===== src/rtl/fetch_unit.sv =====
// Instruction-fetch stage: PC register, next-address select, redirect
// buffering across stalls, and saturating fetch/stall counters.
module fetch_unit #(
  parameter int ADDR_WIDTH = 32,
  parameter logic [ADDR_WIDTH-1:0] RESET_PC = '0,
  parameter int CNT_WIDTH = 32
) (
  input  logic                  clk,
  input  logic                  rst_n,
  input  logic                  i_hc_stall,
  input  logic                  i_dec_redirect,
  input  logic [ADDR_WIDTH-1:0] i_dec_target,
  input  logic                  i_ex_redirect,
  input  logic [ADDR_WIDTH-1:0] i_ex_target,
  input  logic                  i_cache_hit,
  input  logic [31:0]           i_cache_data,
  output logic [ADDR_WIDTH-1:0] o_cache_addr_next,
  output logic [ADDR_WIDTH-1:0] o_pc,
  output logic                  o_inst_valid,
  output logic [31:0]           o_inst_data,
  output logic                  o_fetch_stall,
  output logic [CNT_WIDTH-1:0]  o_fetch_count,
  output logic [CNT_WIDTH-1:0]  o_stall_count
);

  localparam logic [ADDR_WIDTH-1:0] PC_STEP = ADDR_WIDTH'(4);
  localparam logic [CNT_WIDTH-1:0]  CNT_ONE = CNT_WIDTH'(1);

  logic [ADDR_WIDTH-1:0] pc;
  logic                  pending_valid;
  logic                  pending_src;
  logic [ADDR_WIDTH-1:0] pending_target;
  logic [CNT_WIDTH-1:0]  fetch_cnt;
  logic [CNT_WIDTH-1:0]  stall_cnt;

  logic                  stall;
  logic                  any_redirect;
  logic [ADDR_WIDTH-1:0] ex_tgt;
  logic [ADDR_WIDTH-1:0] dec_tgt;
  logic [ADDR_WIDTH-1:0] redir_tgt;
  logic [ADDR_WIDTH-1:0] next_pc;
  logic                  take_pend;
  logic                  fetch_inc;

  assign stall        = i_hc_stall | ~i_cache_hit;
  assign any_redirect = i_ex_redirect | i_dec_redirect;
  assign ex_tgt       = {i_ex_target[ADDR_WIDTH-1:2], 2'b00};
  assign dec_tgt      = {i_dec_target[ADDR_WIDTH-1:2], 2'b00};
  assign redir_tgt    = i_ex_redirect ? ex_tgt : dec_tgt;

  // pending_src=1 marks an EX entry, which a later DEC must not displace
  assign take_pend = i_ex_redirect
                   | (i_dec_redirect & (~pending_valid | ~pending_src));

  always_comb begin
    next_pc = pc + PC_STEP;
    if (i_ex_redirect)
      next_pc = ex_tgt;
    else if (pending_valid)
      next_pc = pending_target;
    else if (i_dec_redirect)
      next_pc = dec_tgt;
  end

  always_ff @(posedge clk or negedge rst_n) begin
    if (!rst_n) begin
      pc             <= RESET_PC;
      pending_valid  <= 1'b0;
      pending_src    <= 1'b0;
      pending_target <= '0;
    end else if (stall) begin
      if (any_redirect && take_pend) begin
        pending_valid  <= 1'b1;
        pending_src    <= i_ex_redirect;
        pending_target <= redir_tgt;
      end
    end else begin
      pc            <= next_pc;
      pending_valid <= 1'b0;
      pending_src   <= 1'b0;
    end
  end

  assign fetch_inc = o_inst_valid & ~stall;

  always_ff @(posedge clk or negedge rst_n) begin
    if (!rst_n) begin
      fetch_cnt <= '0;
      stall_cnt <= '0;
    end else begin
      if (fetch_inc && !(&fetch_cnt))
        fetch_cnt <= fetch_cnt + CNT_ONE;
      if (stall && !(&stall_cnt))
        stall_cnt <= stall_cnt + CNT_ONE;
    end
  end

  assign o_fetch_stall     = stall;
  assign o_cache_addr_next = stall ? pc : next_pc;
  assign o_pc              = pc;
  assign o_inst_valid      = i_cache_hit & ~any_redirect & ~pending_valid;
  assign o_inst_data       = i_cache_data;
  assign o_fetch_count     = fetch_cnt;
  assign o_stall_count     = stall_cnt;

endmodule


===== config.mk =====
export PLATFORM = asap7
export DESIGN_NAME = fetch_unit
export DESIGN_NICKNAME = d
export VERILOG_FILES = /design/src/rtl/fetch_unit.sv
export SDC_FILE = /design/constraint.sdc
export NUM_CORES = 1
export LEC_CHECK = 0
export BUFFER_PORTS_ARGS = -buffer_cell BUFx2_ASAP7_75t_R
export CORE_MARGIN = 1
export CORE_UTILIZATION = 48
export CORNER = BC
export DETAILED_ROUTE_END_ITERATION = 12
export PLACE_DENSITY = 0.87
export RECOVER_POWER = 100
export SLEW_MARGIN = 0
export SYNTH_ARGS = -nofsm -noshare
export SYNTH_HDL_FRONTEND = slang
export SYNTH_SLANG_ARGS = --single-unit

===== constraint.sdc =====
# times in ps, capacitances in fF
create_clock -name clk -period 370 [get_ports clk]
set_clock_uncertainty 15 [all_clocks]
set_input_delay 74 -clock clk [delete_from_list [all_inputs] [get_ports clk]]
set_output_delay 74 -clock clk [all_outputs]
set_load 5 [all_outputs]

===== asap7_excerpts/config.mk =====
# Some lines of asap7/config.mk
# A value set with ?= is a default, which the design's own settings replace.
export DONT_USE_CELLS          = *x1p*_ASAP7* *xp*_ASAP7*
export DONT_USE_CELLS          += SDF* ICG*
export IO_PLACER_H             ?= M4
export IO_PLACER_V             ?= M5
export MIN_ROUTING_LAYER       ?= M2
export MIN_CLK_ROUTING_LAYER   ?= M4
export MAX_ROUTING_LAYER       ?= M7

===== asap7_excerpts/tech.lef =====
# Some lines of asap7/lef/asap7_tech_1x_201209.lef
LAYER M2
  TYPE ROUTING ;
  DIRECTION HORIZONTAL ;
  WIDTH 0.018 ;
  PITCH 0.045 0.036 ;
END M2
LAYER M3
  TYPE ROUTING ;
  DIRECTION VERTICAL ;
  PITCH 0.036 ;
  WIDTH 0.018 ;
END M3
LAYER M4
  TYPE ROUTING ;
  DIRECTION HORIZONTAL ;
  PITCH 0.048 ;
  WIDTH 0.024 ;
END M4
LAYER M5
  TYPE ROUTING ;
  DIRECTION VERTICAL ;
  PITCH 0.048 ;
  WIDTH 0.024 ;
END M5
LAYER M6
  TYPE ROUTING ;
  DIRECTION HORIZONTAL ;
  PITCH 0.064 ;
  WIDTH 0.032 ;
END M6
LAYER M7
  TYPE ROUTING ;
  DIRECTION VERTICAL ;
  PITCH 0.064 ;
  WIDTH 0.032 ;
  TYPE ROUTING ;
  DIRECTION VERTICAL ;
END M7
# Some lines of asap7/lef/asap7sc7p5t_28_R_1x_220121a.lef
SITE asap7sc7p5t
  CLASS CORE ;
  SIZE 0.054 BY 0.270 ;
END asap7sc7p5t

===== asap7_excerpts/setRC.tcl =====
# Some lines of asap7/setRC.tcl
# Resistance in kohm and capacitance in fF, per um of wire. Final timing uses extracted values instead.
set_layer_rc -layer M2 -resistance 4.62311E-02 -capacitance 1.84542E-01
set_layer_rc -layer M3 -resistance 3.63251E-02 -capacitance 1.53955E-01
set_layer_rc -layer M4 -resistance 2.03083E-02 -capacitance 1.89434E-01
set_layer_rc -layer M5 -resistance 1.93005E-02 -capacitance 1.71593E-01
set_layer_rc -layer M6 -resistance 1.18619E-02 -capacitance 1.76146E-01
set_layer_rc -layer M7 -resistance 1.25311E-02 -capacitance 1.47030E-01
set_wire_rc -signal -resistance 3.23151E-02 -capacitance 1.73323E-01
set_wire_rc -clock -resistance 5.13971E-02 -capacitance 1.44549E-01

===== asap7_excerpts/cells.lib =====
/* An excerpt, not the whole library; the values are those that the flow read. Cells: for some kinds
   of gate, the type with the most total area after synthesis of run 1. Some cells of the worst
   setup path after synthesis of run 1 are included. Some of that path's arcs have their delay
   table, with only the index points near the path's slews and loads. Of an arc's conditions, only
   those that set its delay on the path are kept. Units and nominal conditions, the same in each
   file, are given once. Everything else is left out. */
/* asap7/lib/NLDM/asap7sc7p5t_AO_RVT_FF_nldm_211120.lib.gz */
library (asap7sc7p5t_AO_RVT_FF_nldm_211120) {
  delay_model : table_lookup;
  capacitive_load_unit (1,ff);
  leakage_power_unit : "1pW";
  time_unit : "1ps";
  voltage_unit : "1V";
  input_threshold_pct_fall : 50;
  input_threshold_pct_rise : 50;
  nom_temperature : 0;
  nom_voltage : 0.77;
  output_threshold_pct_fall : 50;
  output_threshold_pct_rise : 50;
  slew_lower_threshold_pct_fall : 10;
  slew_lower_threshold_pct_rise : 10;
  slew_upper_threshold_pct_fall : 90;
  slew_upper_threshold_pct_rise : 90;
  operating_conditions (PVT_0P77V_0C) {
    process : 1;
    temperature : 0;
    voltage : 0.77;
  }
  lu_table_template (delay_template_7x7_x1) {
    variable_1 : input_net_transition;
    variable_2 : total_output_net_capacitance;
  }
  cell (AOI22x1_ASAP7_75t_R) {
    area : 0.1458;
    pin (Y) {
      direction : output;
      function : "(!A1 * !B1) + (!A1 * !B2) + (!A2 * !B1) + (!A2 * !B2)";
      max_capacitance : 46.08;
      timing () {
        related_pin : "A2";
        timing_sense : negative_unate;
        timing_type : combinational;
        when : "(A1 * !B1 * B2)";
        cell_rise (delay_template_7x7_x1) {
          index_1 ("40, 80");
          index_2 ("1.44, 2.88, 5.76");
          values ( \
            "18.8215, 23.9511, 32.3951", \
            "24.5355, 31.0915, 42.2538" \
          );
        }
      }
    }
    pin (A1) {
      direction : input;
      capacitance : 1.19891;
    }
    pin (A2) {
      direction : input;
      capacitance : 1.33496;
    }
    pin (B1) {
      direction : input;
      capacitance : 1.10319;
    }
    pin (B2) {
      direction : input;
      capacitance : 1.24856;
    }
  }
}
/* asap7/lib/NLDM/asap7sc7p5t_INVBUF_RVT_FF_nldm_220122.lib.gz */
library (asap7sc7p5t_INVBUF_RVT_FF_nldm_211120) {
  lu_table_template (delay_template_7x7_x1) {
    variable_1 : input_net_transition;
    variable_2 : total_output_net_capacitance;
  }
  cell (BUFx2_ASAP7_75t_R) {
    area : 0.0729;
    pin (Y) {
      direction : output;
      function : "A";
      max_capacitance : 92.16;
      timing () {
        related_pin : "A";
        timing_sense : positive_unate;
        timing_type : combinational;
        cell_rise (delay_template_7x7_x1) {
          index_1 ("5, 10, 20");
          index_2 ("2.88, 5.76, 11.52");
          values ( \
            "15.1458, 19.2469, 27.0069", \
            "16.6819, 20.7855, 28.5441", \
            "19.4002, 23.4934, 31.2509" \
          );
        }
      }
    }
    pin (A) {
      direction : input;
      capacitance : 0.577042;
    }
  }
  cell (INVx1_ASAP7_75t_R) {
    area : 0.04374;
    leakage_power () {
      value : 32.6162;
    }
    pin (Y) {
      direction : output;
      function : "!A";
      max_capacitance : 46.08;
    }
    pin (A) {
      direction : input;
      capacitance : 0.683716;
    }
  }
  cell (INVx2_ASAP7_75t_R) {
    area : 0.05832;
    pin (Y) {
      direction : output;
      function : "!A";
      max_capacitance : 92.16;
      timing () {
        related_pin : "A";
        timing_sense : negative_unate;
        timing_type : combinational;
        cell_fall (delay_template_7x7_x1) {
          index_1 ("20, 40");
          index_2 ("2.88, 5.76, 11.52");
          values ( \
            "9.84565, 14.151, 21.0103", \
            "12.6278, 18.3764, 26.9845" \
          );
        }
      }
    }
    pin (A) {
      direction : input;
      capacitance : 1.32045;
    }
  }
}
/* asap7/lib/NLDM/asap7sc7p5t_SIMPLE_RVT_FF_nldm_211120.lib.gz */
library (asap7sc7p5t_SIMPLE_RVT_FF_nldm_250407) {
  lu_table_template (delay_template_7x7) {
    variable_1 : input_net_transition;
    variable_2 : total_output_net_capacitance;
  }
  cell (AND2x2_ASAP7_75t_R) {
    area : 0.08748;
    pin (Y) {
      direction : output;
      function : "(A * B)";
      max_capacitance : 92.16;
      timing () {
        related_pin : "B";
        timing_sense : positive_unate;
        timing_type : combinational;
        cell_rise (delay_template_7x7) {
          index_1 ("20, 40");
          index_2 ("2.88, 5.76, 11.52");
          values ( \
            "21.1732, 25.5252, 33.439", \
            "24.7497, 29.1523, 37.1895" \
          );
        }
      }
    }
    pin (A) {
      direction : input;
      capacitance : 0.565527;
    }
    pin (B) {
      direction : input;
      capacitance : 0.577011;
    }
  }
  cell (XNOR2x2_ASAP7_75t_R) {
    area : 0.16038;
    cell_leakage_power : 154.365;
    leakage_power () {
      value : 154.365;
    }
    pin (Y) {
      direction : output;
      function : "(A * B) + (!A * !B)";
      max_capacitance : 92.16;
    }
    pin (A) {
      direction : input;
      capacitance : 1.08224;
    }
    pin (B) {
      direction : input;
      capacitance : 1.01434;
    }
  }
}
/* asap7/lib/NLDM/asap7sc7p5t_SEQ_RVT_FF_nldm_220123.lib */
library (asap7sc7p5t_SEQ_RVT_FF_nldm_220123) {
  cell (DFFASRHQNx1_ASAP7_75t_R) {
    area : 0.37908;
    leakage_power () {
      value : 190.671;
    }
    pin (QN) {
      direction : output;
      function : "IQN";
      max_capacitance : 46.08;
    }
    pin (CLK) {
      direction : input;
      capacitance : 0.503152;
    }
    pin (D) {
      direction : input;
      capacitance : 0.623429;
    }
    pin (RESETN) {
      direction : input;
      capacitance : 0.802909;
    }
    pin (SETN) {
      direction : input;
      capacitance : 1.16446;
    }
    ff (IQN,IQNN) {
      clear : "!SETN";
      clocked_on : "CLK";
      next_state : "!D";
      preset : "!RESETN";
    }
  }
}

# --- Word level (Yosys, flattened, before mapping) ---
# Index checks and enable logic that the tools add are counted.
# W data, S select, Z words.
classes:
  add_sub_neg: 3
  n_eq_ne: 1
  muxes: 9
  bitwise_logic: 13
  reduce_logical: 8
ops:
  columns: ["cell", "n"]
  rows:
  - ["$mux W32", 5]
  - ["$add A32 B1 Y32 const B", 2]
  - ["$reduce_and A32 Y1", 2]
  - ["$add A32 B3 Y32 const B", 1]
  - ["$not A1 Y1", 5]
  - ["$and A1 B1 Y1", 4]
  - ["$mux W1", 4]
  - ["$or A1 B1 Y1", 4]
  - ["$logic_and A1 B1 Y1", 3]
  - ["$logic_not A1 Y1", 2]
  - ["$ne A2 B1 Y1 const B", 1]
  - ["$reduce_and A2 Y1", 1]
word_totals:
  reg_bits: 130
  inputBits: 102
  output_inout_bits: 162
  word_cells: 40

# --- Longest topological paths before layout ---
# Gate-level depths: netlist of run 1.
logic_depth:
  word_depth: 7
  ltp_mapped: 8

# --- Least setup slack after synthesis of run 1 ---
# Ideal clock, no wire load.
synth_timing:
  path_kind: "input port to output port"
  from: "input i_hc_stall"
  to: "output o_cache_addr_next[14]"
  arrival_time_ps: 242.6
  setup_slack_ps: 38.4
  cell_stages: 7
  path_cell_list: "INVx1 > BUFx2 > AND2x2 > INVx2 > BUFx2 > BUFx2 > AOI22x1"
synth_between:
  elab_chain_cells: 2
synth_lines:
  columns: ["item", "line", "source"]
  rows:
  - ["start: declaration", "10", "input logic i_hc_stall,"]
  - ["$or A1 B1 Y1", "45", "assign stall = i_hc_stall | ~i_cache_hit;"]
  - ["named net o_fetch_stall", "21", "output logic o_fetch_stall,"]
  - ["$mux W32", null, null]
  - ["end: declaration", "17", "output logic [ADDR_WIDTH-1:0] o_cache_addr_next,"]
# The timed path passes the listed nets, and every way through them passes these cells.

# --- Worst setup path after layout of run 1 ---
layout_timing:
  from: "register pc[2], in the netlist o_pc[2]"
  to: "output o_cache_addr_next[21]"
layout_between:
  elab_chain_cells: 5
layout_lines:
  columns: ["item", "line", "source"]
  rows:
  - ["start: declaration", "29", "logic [ADDR_WIDTH-1:0] pc;"]
  - ["start signal: assignment", "78", "pc <= next_pc;"]
  - ["$add A32 B3 Y32", "56", "next_pc = pc + PC_STEP;"]
  - ["$mux W32", "61", "else if (i_dec_redirect)"]
  - ["$mux W32", "59", "else if (pending_valid)"]
  - ["$mux W32", "57", "if (i_ex_redirect)"]
  - ["$mux W32", null, null]
# Every way passes these cells.

# --- Cells and area after synthesis of run 1, for the excerpt's cell types ---
synth_cells_by_type:
  columns: ["cell", "n", "total_area_um2"]
  rows:
  - ["DFFASRHQNx1", 128, 48.522]
  - ["XNOR2x2", 51, 8.179]
  - ["INVx1", 143, 6.255]
  - ["BUFx2", 72, 5.249]
  - ["AND2x2", 22, 1.925]
  - ["AOI22x1", 6, 0.875]
  - ["INVx2", 1, 0.058]
  - ["types not in the excerpt (28)", 432, 44.702]
  - ["all cells", 855, 115.765]

# --- Worst setup path after synthesis of run 1, arc by arc ---
# Ideal clock, no wire load.
synth_launch:
  path_kind: "input port to output port"
  port_arrival_ps: 74.0
synth_path_arcs:
  columns: ["cell", "pins", "edges", "in_slew_ps", "fanout", "output_load_fF", "cell_delay_ps"]
  rows:
  - ["INVx1", "A to Y", "fall to rise", 0.0, 2, 1.19, 4.8]
  - ["BUFx2", "A to Y", "rise to rise", 7.9, 10, 6.02, 20.5]
  - ["AND2x2", "B to Y", "rise to rise", 20.7, 10, 6.17, 26.2]
  - ["INVx2", "A to Y", "rise to fall", 22.2, 10, 8.93, 18.5]
  - ["BUFx2", "A to Y", "fall to fall", 25.7, 10, 8.56, 29.0]
  - ["BUFx2", "A to Y", "fall to fall", 24.3, 10, 15.79, 37.2]
  - ["AOI22x1", "A2 to Y", "fall to rise", 41.8, 2, 5.62, 32.4]
synth_capture:
  arrival_time_ps: 242.6
  required_ps: 281.0
  setup_slack_ps: 38.4

==> flow_summary.yaml, run 1 <==
sta:
  final_worst_path_period_need_ps: 394
  tightest_pin_transition_ps: 267
  maxSlewViolCount: 0
  slew_limit_headroom: 0.164
  layout_worst_path_cycle_share: 1.06
  finalHoldViolations: 0
  setup_viol_count_final: 22
  final_critical_path_setup_slack_ps: -23.7
  setup_repair_after_global_routing_missed_its_margin: "yes"
  max_freq_mhz: 2540
final_layout:
  fin_nets: 1276
  fin_cells: 1301
  area_growth_pct: 25.2
  final_layout_size_suffix_gt1_frac: 0.377
  insertedDiodeCount: 0
  final_area_um2: 145
routing:
  routed_wire_length_per_instance_um: 2.17
  dr_total_vias: 9307
  drtAntennaViolNets: 0
  routed_wirelength_um: 2830
  drt_drc_violations_left: 0
  drtIter0Drc: 215
  drt_pass1_iterations: 4
  route.detailed.vias_per_inst: 7.15
global_route:
  grt-ovfl-total: 0
  maximum_number_of_pins_on_one_net_before_global_route_repair: 84
  first_global_vias: 8736
  first_pass_grt_wire_length_um: 4400
  grtUsageTotal: 0.112
clock_network:
  clock_net_sink_count: 128
  max-clock-path-buffers: 2
  cts_stage_hold_buffer_count: 0
  clock-root-buffer: "BUFx4"
  htreeDepth: 4
  clk-insertion-delay-late_ps: 64
  cts_tree: "done"
  clkTransAtPathRegs_ps: 14
  tritoncts.num_buffers: 17
worst_setup_path:
  critPathKind: "register to output pin"
  timing.critical_path.to_type: "output pin"
  crit_path_cell_trace: "OR5x1 -> OR4x2 -> OR5x1 -> XNOR2x1 -> OA211x2 -> OR2x2 -> BUFx6f"
  cp-start-kind: "register"
  worstPathArrival_ps: 305
  required_ps: 281
  cp_slowest_cell: "OR4x2"
  crit_fanout: 7
  worst-path-stages: 7
  critical-path-top-cell-by-count: "OR5x1"
  crit_family: "simple AND/OR/NAND/NOR gates"
  cp_slowest_stage_delay_ps: 43
  buffer_and_inverter_count_on_the_worst_path: 1
  number_of_cells_traversed_by_the_worst_register_to_register_path: 6
outcome:
  failing_checks: "negative setup slack"
  run_status: "complete, but fails checks"
synthesis:
  yosys.area_share.adder: 0
  post_synth_inst_count: 855
  ys_types: 35
  area_fraction_in_and_or_nand_and_nor_cells_after_synthesis: 0.189
  syn-mean-instance-area_um2: 0.135
  ys_async_sr_fraction: 1.00
  synthXorXnorAreaFrac: 0.0767
  area_fraction_in_compound_gates_after_synthesis: 0.211
  synth_comb_area_leader: "compound AO/OA/AOI/OAI gates"
  synth-main-ff-cell: "DFFASRHQNx1"
  syn_area_um2: 116
  synth_sequential_area_ratio: 0.419
  postSynthRegisterBits: 128
  yosys_warnings: 1
pwr:
  power_leakage_nw: 76.3
  power.density_nw_per_um2: 12000
  ir_drop_mv: 4.65
  power.total_mw: 1.74
die:
  die_width_um: 17.5
  placementRows: 57
  initial_core_util: 0.485
  die_footprint_um2: 307
  die_h_um: 17.5
  top_level_i_o_count: 264
  core_region_area_um2: 239
hold_path:
  worst_hold_path_type: "input pin to asynchronous set/reset pin"
placement:
  placed_cells_incl_taps: 1245
  detailedPlacementHpwl_um: 2100
  place.gp.congestion: 0.586
  placedInstanceArea_um2: 136
  port_buffers: 195
run:
  max-cap-violations: 0
[layout by cell type (no fill, tap or decap), drive strengths merged, types with 17 or more instances in the layout]
master and count:
DFFASRHQN 128, OA21 20, INV 152, AND2 22, BUF 267, XNOR2 55, NAND2 51, AOI21 48
OA211 44, OR4 37, NOR2 23, TIEHI 128, OAI21 23, OR2 17, OR3 52, AO21 46
[final timing paths]
path	startpoint	to	slack [ps]
setup / recovery	o_pc[2]	o_cache_addr_next[21]	-24
hold / removal	rst_n	pending_target[12]	21
setup reg to reg	o_stall_count[0]	o_stall_count[16]	82
hold reg to reg	pending_target[5]	pending_target[5]	24
max in group asynchronous	rst_n	o_fetch_count[10]	192
min in group clk	i_ex_target[11]	pending_target[11]	23
[cells in the mapped netlist, types with 3 or more instances]
cell / instances / area (um2)
BUFx3: 3 / 0.262
OR3x1: 52 / 4.55
AO221x1: 14 / 2.04
OA222x2: 3 / 0.525
OR5x1: 14 / 1.63
NOR2x1: 23 / 2.01
OR4x1: 37 / 3.78
XNOR2x1: 4 / 0.700
OA21x2: 20 / 2.04
BUFx2: 72 / 5.25
AOI22x1: 6 / 0.875
AOI21x1: 48 / 5.60
AND3x1: 14 / 1.22
INVx1: 143 / 6.25
DFFASRHQNx1: 128 / 48.5
XNOR2x2: 51 / 8.18
AO32x1: 5 / 0.583
AO21x1: 45 / 3.94
OR2x2: 17 / 1.49
AND2x2: 22 / 1.92
NAND2x1: 51 / 4.46
OAI21x1: 23 / 2.68
OA211x2: 44 / 5.13
[stage by stage]
step | worst slack, ps | hold WS (ps) | setup TNS, ps | utilization
3_5_place_dp | 20.6 | 23.7 | 0 | 0.571
3_3_place_gp | 22.5 | 23.2 | 0 | 0.571
5_1_grt | -31.1 | 20.7 | -507 | 0.607
6_report | -23.7 | 21.4 | -340 | 0.607
2_1_floorplan | 38.4 | 22.2 | 0 | -
4_1_cts | -24.2 | 21.1 | -334 | 0.608
[sequential cells by signal, summed over array words and instances, names as in the netlist]
name / count
o_fetch_count: 32
pending_target: 30
pending_valid: 1
o_pc: 32
pending_src: 1
o_stall_count: 32
[per-layer routing]
layer	GRT usage	wire length [um]
M2	0.238	898
M5	0.0341	138
M7	0	0
M4	0.0354	364
M3	0.237	1430
M6	0.00205	3
[power breakdown]
part / leakage (nW) / switching, mW / internal, mW / total, mW
logic: 56.9 / 0.343 / 0.263 / 0.606
registers: 14.9 / 0.0659 / 0.510 / 0.575
clock network: 4.45 / 0.266 / 0.290 / 0.556
total: 76.3 / 0.675 / 1.06 / 1.74
[cells by family (layout without fill, tap and decap cells)]
group                     after synthesis  after routing
and+or+nand+nor                       236            236
buffers and inverters                 220            425
AOI/OAI and AO/OA                     215            215
DFF                                   128            128
xor gates and xnor gates               55             55
other                                   1            128
[worst register-to-register path, delay by kind of cell, from the launching register on]
family,cells,stage delay (ps)
XOR/XNOR,1,21
AND/OR/NAND/NOR,4,151
flip-flops,1,51
AO/OA/AOI/OAI,1,36
[layout make-up]
class / count / area, um2
multi-input combinational: 506 / 55.3
timing repair buffer: 249 / 19.6
clock buffer: 18 / 3.44
fill: 1190 / 93.6
sequential: 128 / 48.5
clock inverter: 14 / 2.76
tap: 114 / 3.32
tie: 128 / 5.60
inverter: 144 / 6.31
[repair_timing]
| item | in CTS | in global routing |
|---|---|---|
| pin swaps | 33 | 14 |
| endpoints found under the setup margin | 23 | 24 |
| gates resized for setup | 41 | 3 |
| setup buffers | 21 | 3 |
Power figures use the tool's default switching activity.
==> inputs of run 2 (changes only) <==
- CORE_UTILIZATION: 48 -> 51
- PLACE_DENSITY: 0.87 -> 0.91
- clock period: 370 -> 490 ps (I/O delays scaled with it)
==> run 2 against run 1 <==
  * First-iteration DRC count grew 1.9%
  * Flip-flop and latch count did not move
  * Core utilization up 1.6 points
  * Non-clock buffer count is 43 lower
  * Sequential share of layout area grew 1.4 points
  * Via count shrank 1.2%
  * Highest routed layer unchanged
  * The flow now finishes without violations
  * Total power down 27%
  * Clock-buffer cell count rose by 1
  * Cell area shrank 4.0%
  * Routed wire length is 3.5% lower
  * Worst setup slack improved by 33 ps
  * Global-route usage up 0.22 points
==> flow_summary.yaml, run 2 (synthesized netlist as in run 1, its figures left out) <==
global_route:
  first_global_vias: 8544
  first_pass_grt_wire_length_um: 4250
  grt-ovfl-total: 0
  grtUsageTotal: 0.114
  maximum_number_of_pins_on_one_net_before_global_route_repair: 81
clock_network:
  max-clock-path-buffers: 2
  htreeDepth: 4
  clock_net_sink_count: 128
  post_cts.resized_instances: 0
  clock-root-buffer: "BUFx4"
  clkTransAtPathRegs_ps: 11
  cts_tree: "done"
  post_cts.repair.setup_buffers: 0
  clk-insertion-delay-late_ps: 64
  tritoncts.num_buffers: 17
  cts_stage_hold_buffer_count: 0
sta:
  maxSlewViolCount: 0
  setup_repair_after_global_routing_missed_its_margin: "no"
  setup_viol_count_final: 0
  hold_ws_ps: 23.7
  slew_limit_headroom: 0.00931
  setup_tns_ps: 0
  final_worst_path_period_need_ps: 480
  finalHoldViolations: 0
  tightest_pin_transition_ps: 317
  layout_worst_path_cycle_share: 0.981
  max_freq_mhz: 2080
worst_setup_path:
  timing.critical_path.to_type: "output pin"
  cp_slowest_cell: "OR4x1"
  ff2ff_setup_slack_ps: 182
  worstPathArrival_ps: 368
  worst-path-stages: 7
  cp_slowest_stage_delay_ps: 63
  critPathKind: "register to output pin"
  number_of_cells_traversed_by_the_worst_register_to_register_path: 6
  crit_fanout: 14
  crit_path_cell_trace: "OR5x1 -> OR4x1 -> OR3x1 -> XNOR2x1 -> OA222x2 -> AO21x1 -> BUFx2"
  required_ps: 377
  buffer_and_inverter_count_on_the_worst_path: 1
  cp-start-kind: "register"
  crit_family: "simple AND/OR/NAND/NOR gates"
die:
  placementRows: 55
  die_h_um: 17.1
  initial_core_util: 0.519
  core_region_area_um2: 223
  die_width_um: 17.1
  top_level_i_o_count: 264
  die_footprint_um2: 291
final_layout:
  sequential_standard_cell_area_um2: 48.5
  mostFrequentLayoutCells: "BUFx2 (203), INVx1 (144), DFFASRHQNx1 (128), TIEHIx1 (128), OR3x1 (52)"
  fin_nets: 1233
  multi_input_comb_area_um2: 55.2
  nFillCells: 1108
  layout_commonest_cell: "BUFx2"
  insertedDiodeCount: 0
  area_growth_pct: 20.1
  final_layout_size_suffix_gt1_frac: 0.349
placement:
  detailedPlacementHpwl_um: 2060
  port_buffers: 195
  place.gp.congestion: 0.611
hold_path:
  worst_hold_path_type: "register to register"
  worst_hold_path.num_cells: 1
routing:
  drtAntennaViolNets: 0
  routed_wirelength_um: 2730
  drtIter0Drc: 219
  drt_pass1_iterations: 4
  drt_drc_violations_left: 0
  dr_total_vias: 9191
  route.detailed.vias_per_inst: 7.33
  routed_wire_length_per_instance_um: 2.18
run:
  max-cap-violations: 0
pwr:
  power.density_nw_per_um2: 9130
  power_leakage_nw: 71.5
  ir_drop_mv: 3.41
outcome:
  run_status: "complete, no violations"
run 2: changes by cell type in the layout (fill, tap and decap cells not counted), sizes merged:
cell     before  now
INV         152  156
CKINVDC       6    1
BUF         267  225
run 2: worst reg2reg max path: stages, from the launching register on:
cell and delay, ps:
DFFASRHQNx1 59, OR5x1 53, OR4x1 65, OR3x1 45, XNOR2x1 13, OA222x2 26
AO21x1 17
run 2: final timing paths:
check | startpoint | endpoint
max | o_pc[2] | o_cache_addr_next[28]
min | pending_target[4] | pending_target[4]
max reg2reg | o_pc[2] | o_pc[28]
min reg2reg | pending_target[4] | pending_target[4]
max in group asynchronous | rst_n | o_fetch_count[2]
min in group asynchronous | rst_n | pending_target[7]
run 2: metal layers:
| metal | global-route usage | wire (um) | vias up |
|---|---|---|---|
| M7 | 0 | 0 | - |
| M6 | 0.00220 | 3 | 0 |
| M5 | 0.0326 | 120 | 20 |
| M4 | 0.0363 | 391 | 159 |
| M3 | 0.240 | 1370 | 757 |
| M2 | 0.246 | 844 | 4969 |
| M1 | - | - | 3286 |
run 2: cell type report:
type	instances	share of cell area
Clock buffer	19	0.0264
Clock inverter	13	0.0104
Inverter	144	0.0453
Multi-Input combinational cell	506	0.397
Sequential cell	128	0.349
Tap cell	110	0.0231
Tie cell	128	0.0403
Timing Repair Buffer	206	0.108
run 2: stage by stage:
stage	setup WS, ps	instance area, um2	total power, mW	cells	utilization
final	9.50	139	1.27	1254	0.624
after global routing	0.945	139	1.30	1254	0.624
after CTS	13.7	139	1.27	1254	0.625
after detailed placement	47.5	134	0.861	1222	0.602
after global placement	50.0	134	0.855	1222	0.602
after floorplan	110	121	0.768	982	-
run 2: where the power goes:
| part | internal, mW | switching [mW] | total (mW) |
|---|---|---|---|
| clock | 0.227 | 0.185 | 0.413 |
| combinational | 0.172 | 0.240 | 0.412 |
| sequential | 0.385 | 0.0600 | 0.445 |
==> inputs of run 3 (changes only) <==
--- a/constraint.sdc
+++ b/constraint.sdc
@@ -4,3 +4,3 @@
 set_input_delay 98 -clock clk [delete_from_list [all_inputs] [get_ports clk]]
 set_output_delay 98 -clock clk [all_outputs]
-set_load 5 [all_outputs]
+set_load 1 [all_outputs]
==> run 3 against run 2 <==
  * Global-route usage fell by 0.13 points
  * Total power fell by 4.7%
  * Critical endpoint unchanged
  * Critical path depth did not move
  * Largest power group unchanged
  * Non-clock buffer count fell by 1
  * Register-to-register slack got worse by 2 ps
  * Fmax rose by 1.3%
  * Largest cell class unchanged
  * First-iteration DRC count rose by 31%
  * Core utilization rose by 0.20 points
  * Clock-buffer cell count rose by 1
==> flow_summary.yaml, run 3 (synthesized netlist as in run 1, its figures left out) <==
worst_setup_path:
  cp_slowest_stage_delay_ps: 63
  timing.critical_path.to_type: "output pin"
  cp_slowest_cell: "OR4x1"
  cp-start-kind: "register"
  critPathKind: "register to output pin"
  crit_fanout: 14
  crit_path_cell_trace: "OR5x1 -> OR4x1 -> OR3x1 -> XNOR2x1 -> OA222x2 -> AO21x1 -> BUFx2"
  worstPathArrival_ps: 362
  required_ps: 377
sta:
  slew_limit_headroom: 0.199
  max_freq_mhz: 2110
  setup_repair_after_global_routing_missed_its_margin: "no"
  maxSlewViolCount: 0
  tightest_pin_transition_ps: 256
  final_worst_path_period_need_ps: 475
  hold_ws_ps: 23.8
  finalHoldViolations: 0
  layout_worst_path_cycle_share: 0.968
  setup_viol_count_final: 0
  final_critical_path_setup_slack_ps: 15.4
  setup_tns_ps: 0
pwr:
  power.switching_fraction: 0.339
  power.total_mw: 1.21
  power.density_nw_per_um2: 8680
  ir_drop_mv: 3.14
  share_comb_of_total_power: 0.273
  switching_power_uw: 410
  share_of_total_power_in_sequential_cells: 0.368
  power_leakage_nw: 71.8
  p_int_uw: 800
  p_clk_frac: 0.359
routing:
  drtIter0Drc: 287
  routed_wire_length_per_instance_um: 2.20
  drt_pass1_iterations: 4
  dr_total_vias: 9299
  route.detailed.vias_per_inst: 7.42
  drt_drc_violations_left: 0
  routed_wirelength_um: 2750
  drtAntennaViolNets: 0
die:
  placementRows: 55
  die_h_um: 17.1
  core_region_area_um2: 223
  die_width_um: 17.1
  top_level_i_o_count: 264
  initial_core_util: 0.519
  die_footprint_um2: 291
final_layout:
  final_layout_size_suffix_gt1_frac: 0.348
  fin_nets: 1232
  layout_commonest_cell: "BUFx2"
  insertedDiodeCount: 0
  core_utilization_of_the_finished_layout: 0.626
  mostFrequentLayoutCells: "BUFx2 (201), INVx1 (144), DFFASRHQNx1 (128), TIEHIx1 (128), OR3x1 (52)"
  fin_cells: 1253
  area_growth_pct: 20.5
  final_area_um2: 140
  sequential_standard_cell_area_um2: 48.5
  multi_input_comb_area_um2: 55.2
  nFillCells: 1074
global_route:
  grt-ovfl-total: 0
  first_pass_grt_wire_length_um: 4190
  grtUsageTotal: 0.113
  first_global_vias: 8418
  maximum_number_of_pins_on_one_net_before_global_route_repair: 84
placement:
  placedInstanceArea_um2: 134
  port_buffers: 195
  pre_cts_ws_ps: 81.3
  place.gp.congestion: 0.608
  placed_cells_incl_taps: 1221
  detailedPlacementHpwl_um: 2030
clock_network:
  max-clock-path-buffers: 2
  clk-insertion-delay-late_ps: 62
  clkTransAtPathRegs_ps: 13
  clock-root-buffer: "BUFx4"
  cts_stage_hold_buffer_count: 0
  htreeDepth: 4
  clock_net_sink_count: 128
  tritoncts.num_buffers: 17
  post_cts.resized_instances: 0
  cts_tree: "done"
  post_cts.repair.setup_buffers: 0
run:
  max-cap-violations: 0
hold_path:
  worst_hold_path_type: "register to register"
outcome:
  run_status: "complete, no violations"
-- run 3: cell count changes in the layout (fill, tap and decap cells not counted), sizes merged --
cell     previous run  this run
CKINVDC             1         2
INV               156       154
-- run 3: worst max-delay path, delay by kind of cell, from the launching register on --
family	cells	cell delay [ps]
and+or+nand+nor	3	159
DFF	1	57
xor gates and xnor gates	1	20
buffers and inverters	1	16
AOI/OAI and AO/OA	2	40
-- run 3: final cells by class --
type,instances,area share
clock buffers,20,0.0287
tie cells,128,0.0401
flip-flops and latches,128,0.348
inverters,144,0.0452
multi-input cells,506,0.396
repair buffers,205,0.108
clock inverters,12,0.0113
well taps,110,0.0230
-- run 3: worst paths after layout --
check / to / cells past startpoint / from / slack (ps)
worst max-delay path: o_cache_addr_next[28] / 7 / o_pc[3] / 15
worst min-delay path: pending_target[6] / 1 / pending_target[6] / 24
worst max register to register: o_pc[28] / 6 / o_pc[3] / 181
worst min register to register: pending_target[6] / 1 / pending_target[6] / 24
max in group asynchronous: o_pc[31] / 2 / rst_n / 255
min in group asynchronous: pending_target[10] / 1 / rst_n / 65
-- run 3: power by group through the flow --
stage	registers, mW	clock network, mW	logic (mW)
floorplan	0.437	0	0.245
global route	0.448	0.450	0.345
detailed placement	0.450	0	0.331
finish	0.445	0.435	0.331
CTS	0.444	0.436	0.331
global placement	0.449	0	0.327
-- run 3: metal layers --
layer / global-route usage / wire, um / up-vias
M3: 0.227 / 1360 / 829
M1: - / - / 3283
M4: 0.0383 / 401 / 168
M2: 0.251 / 856 / 4999
M5: 0.0355 / 132 / 20
M6: 0.00220 / 3 / 0
M7: 0 / 0 / -
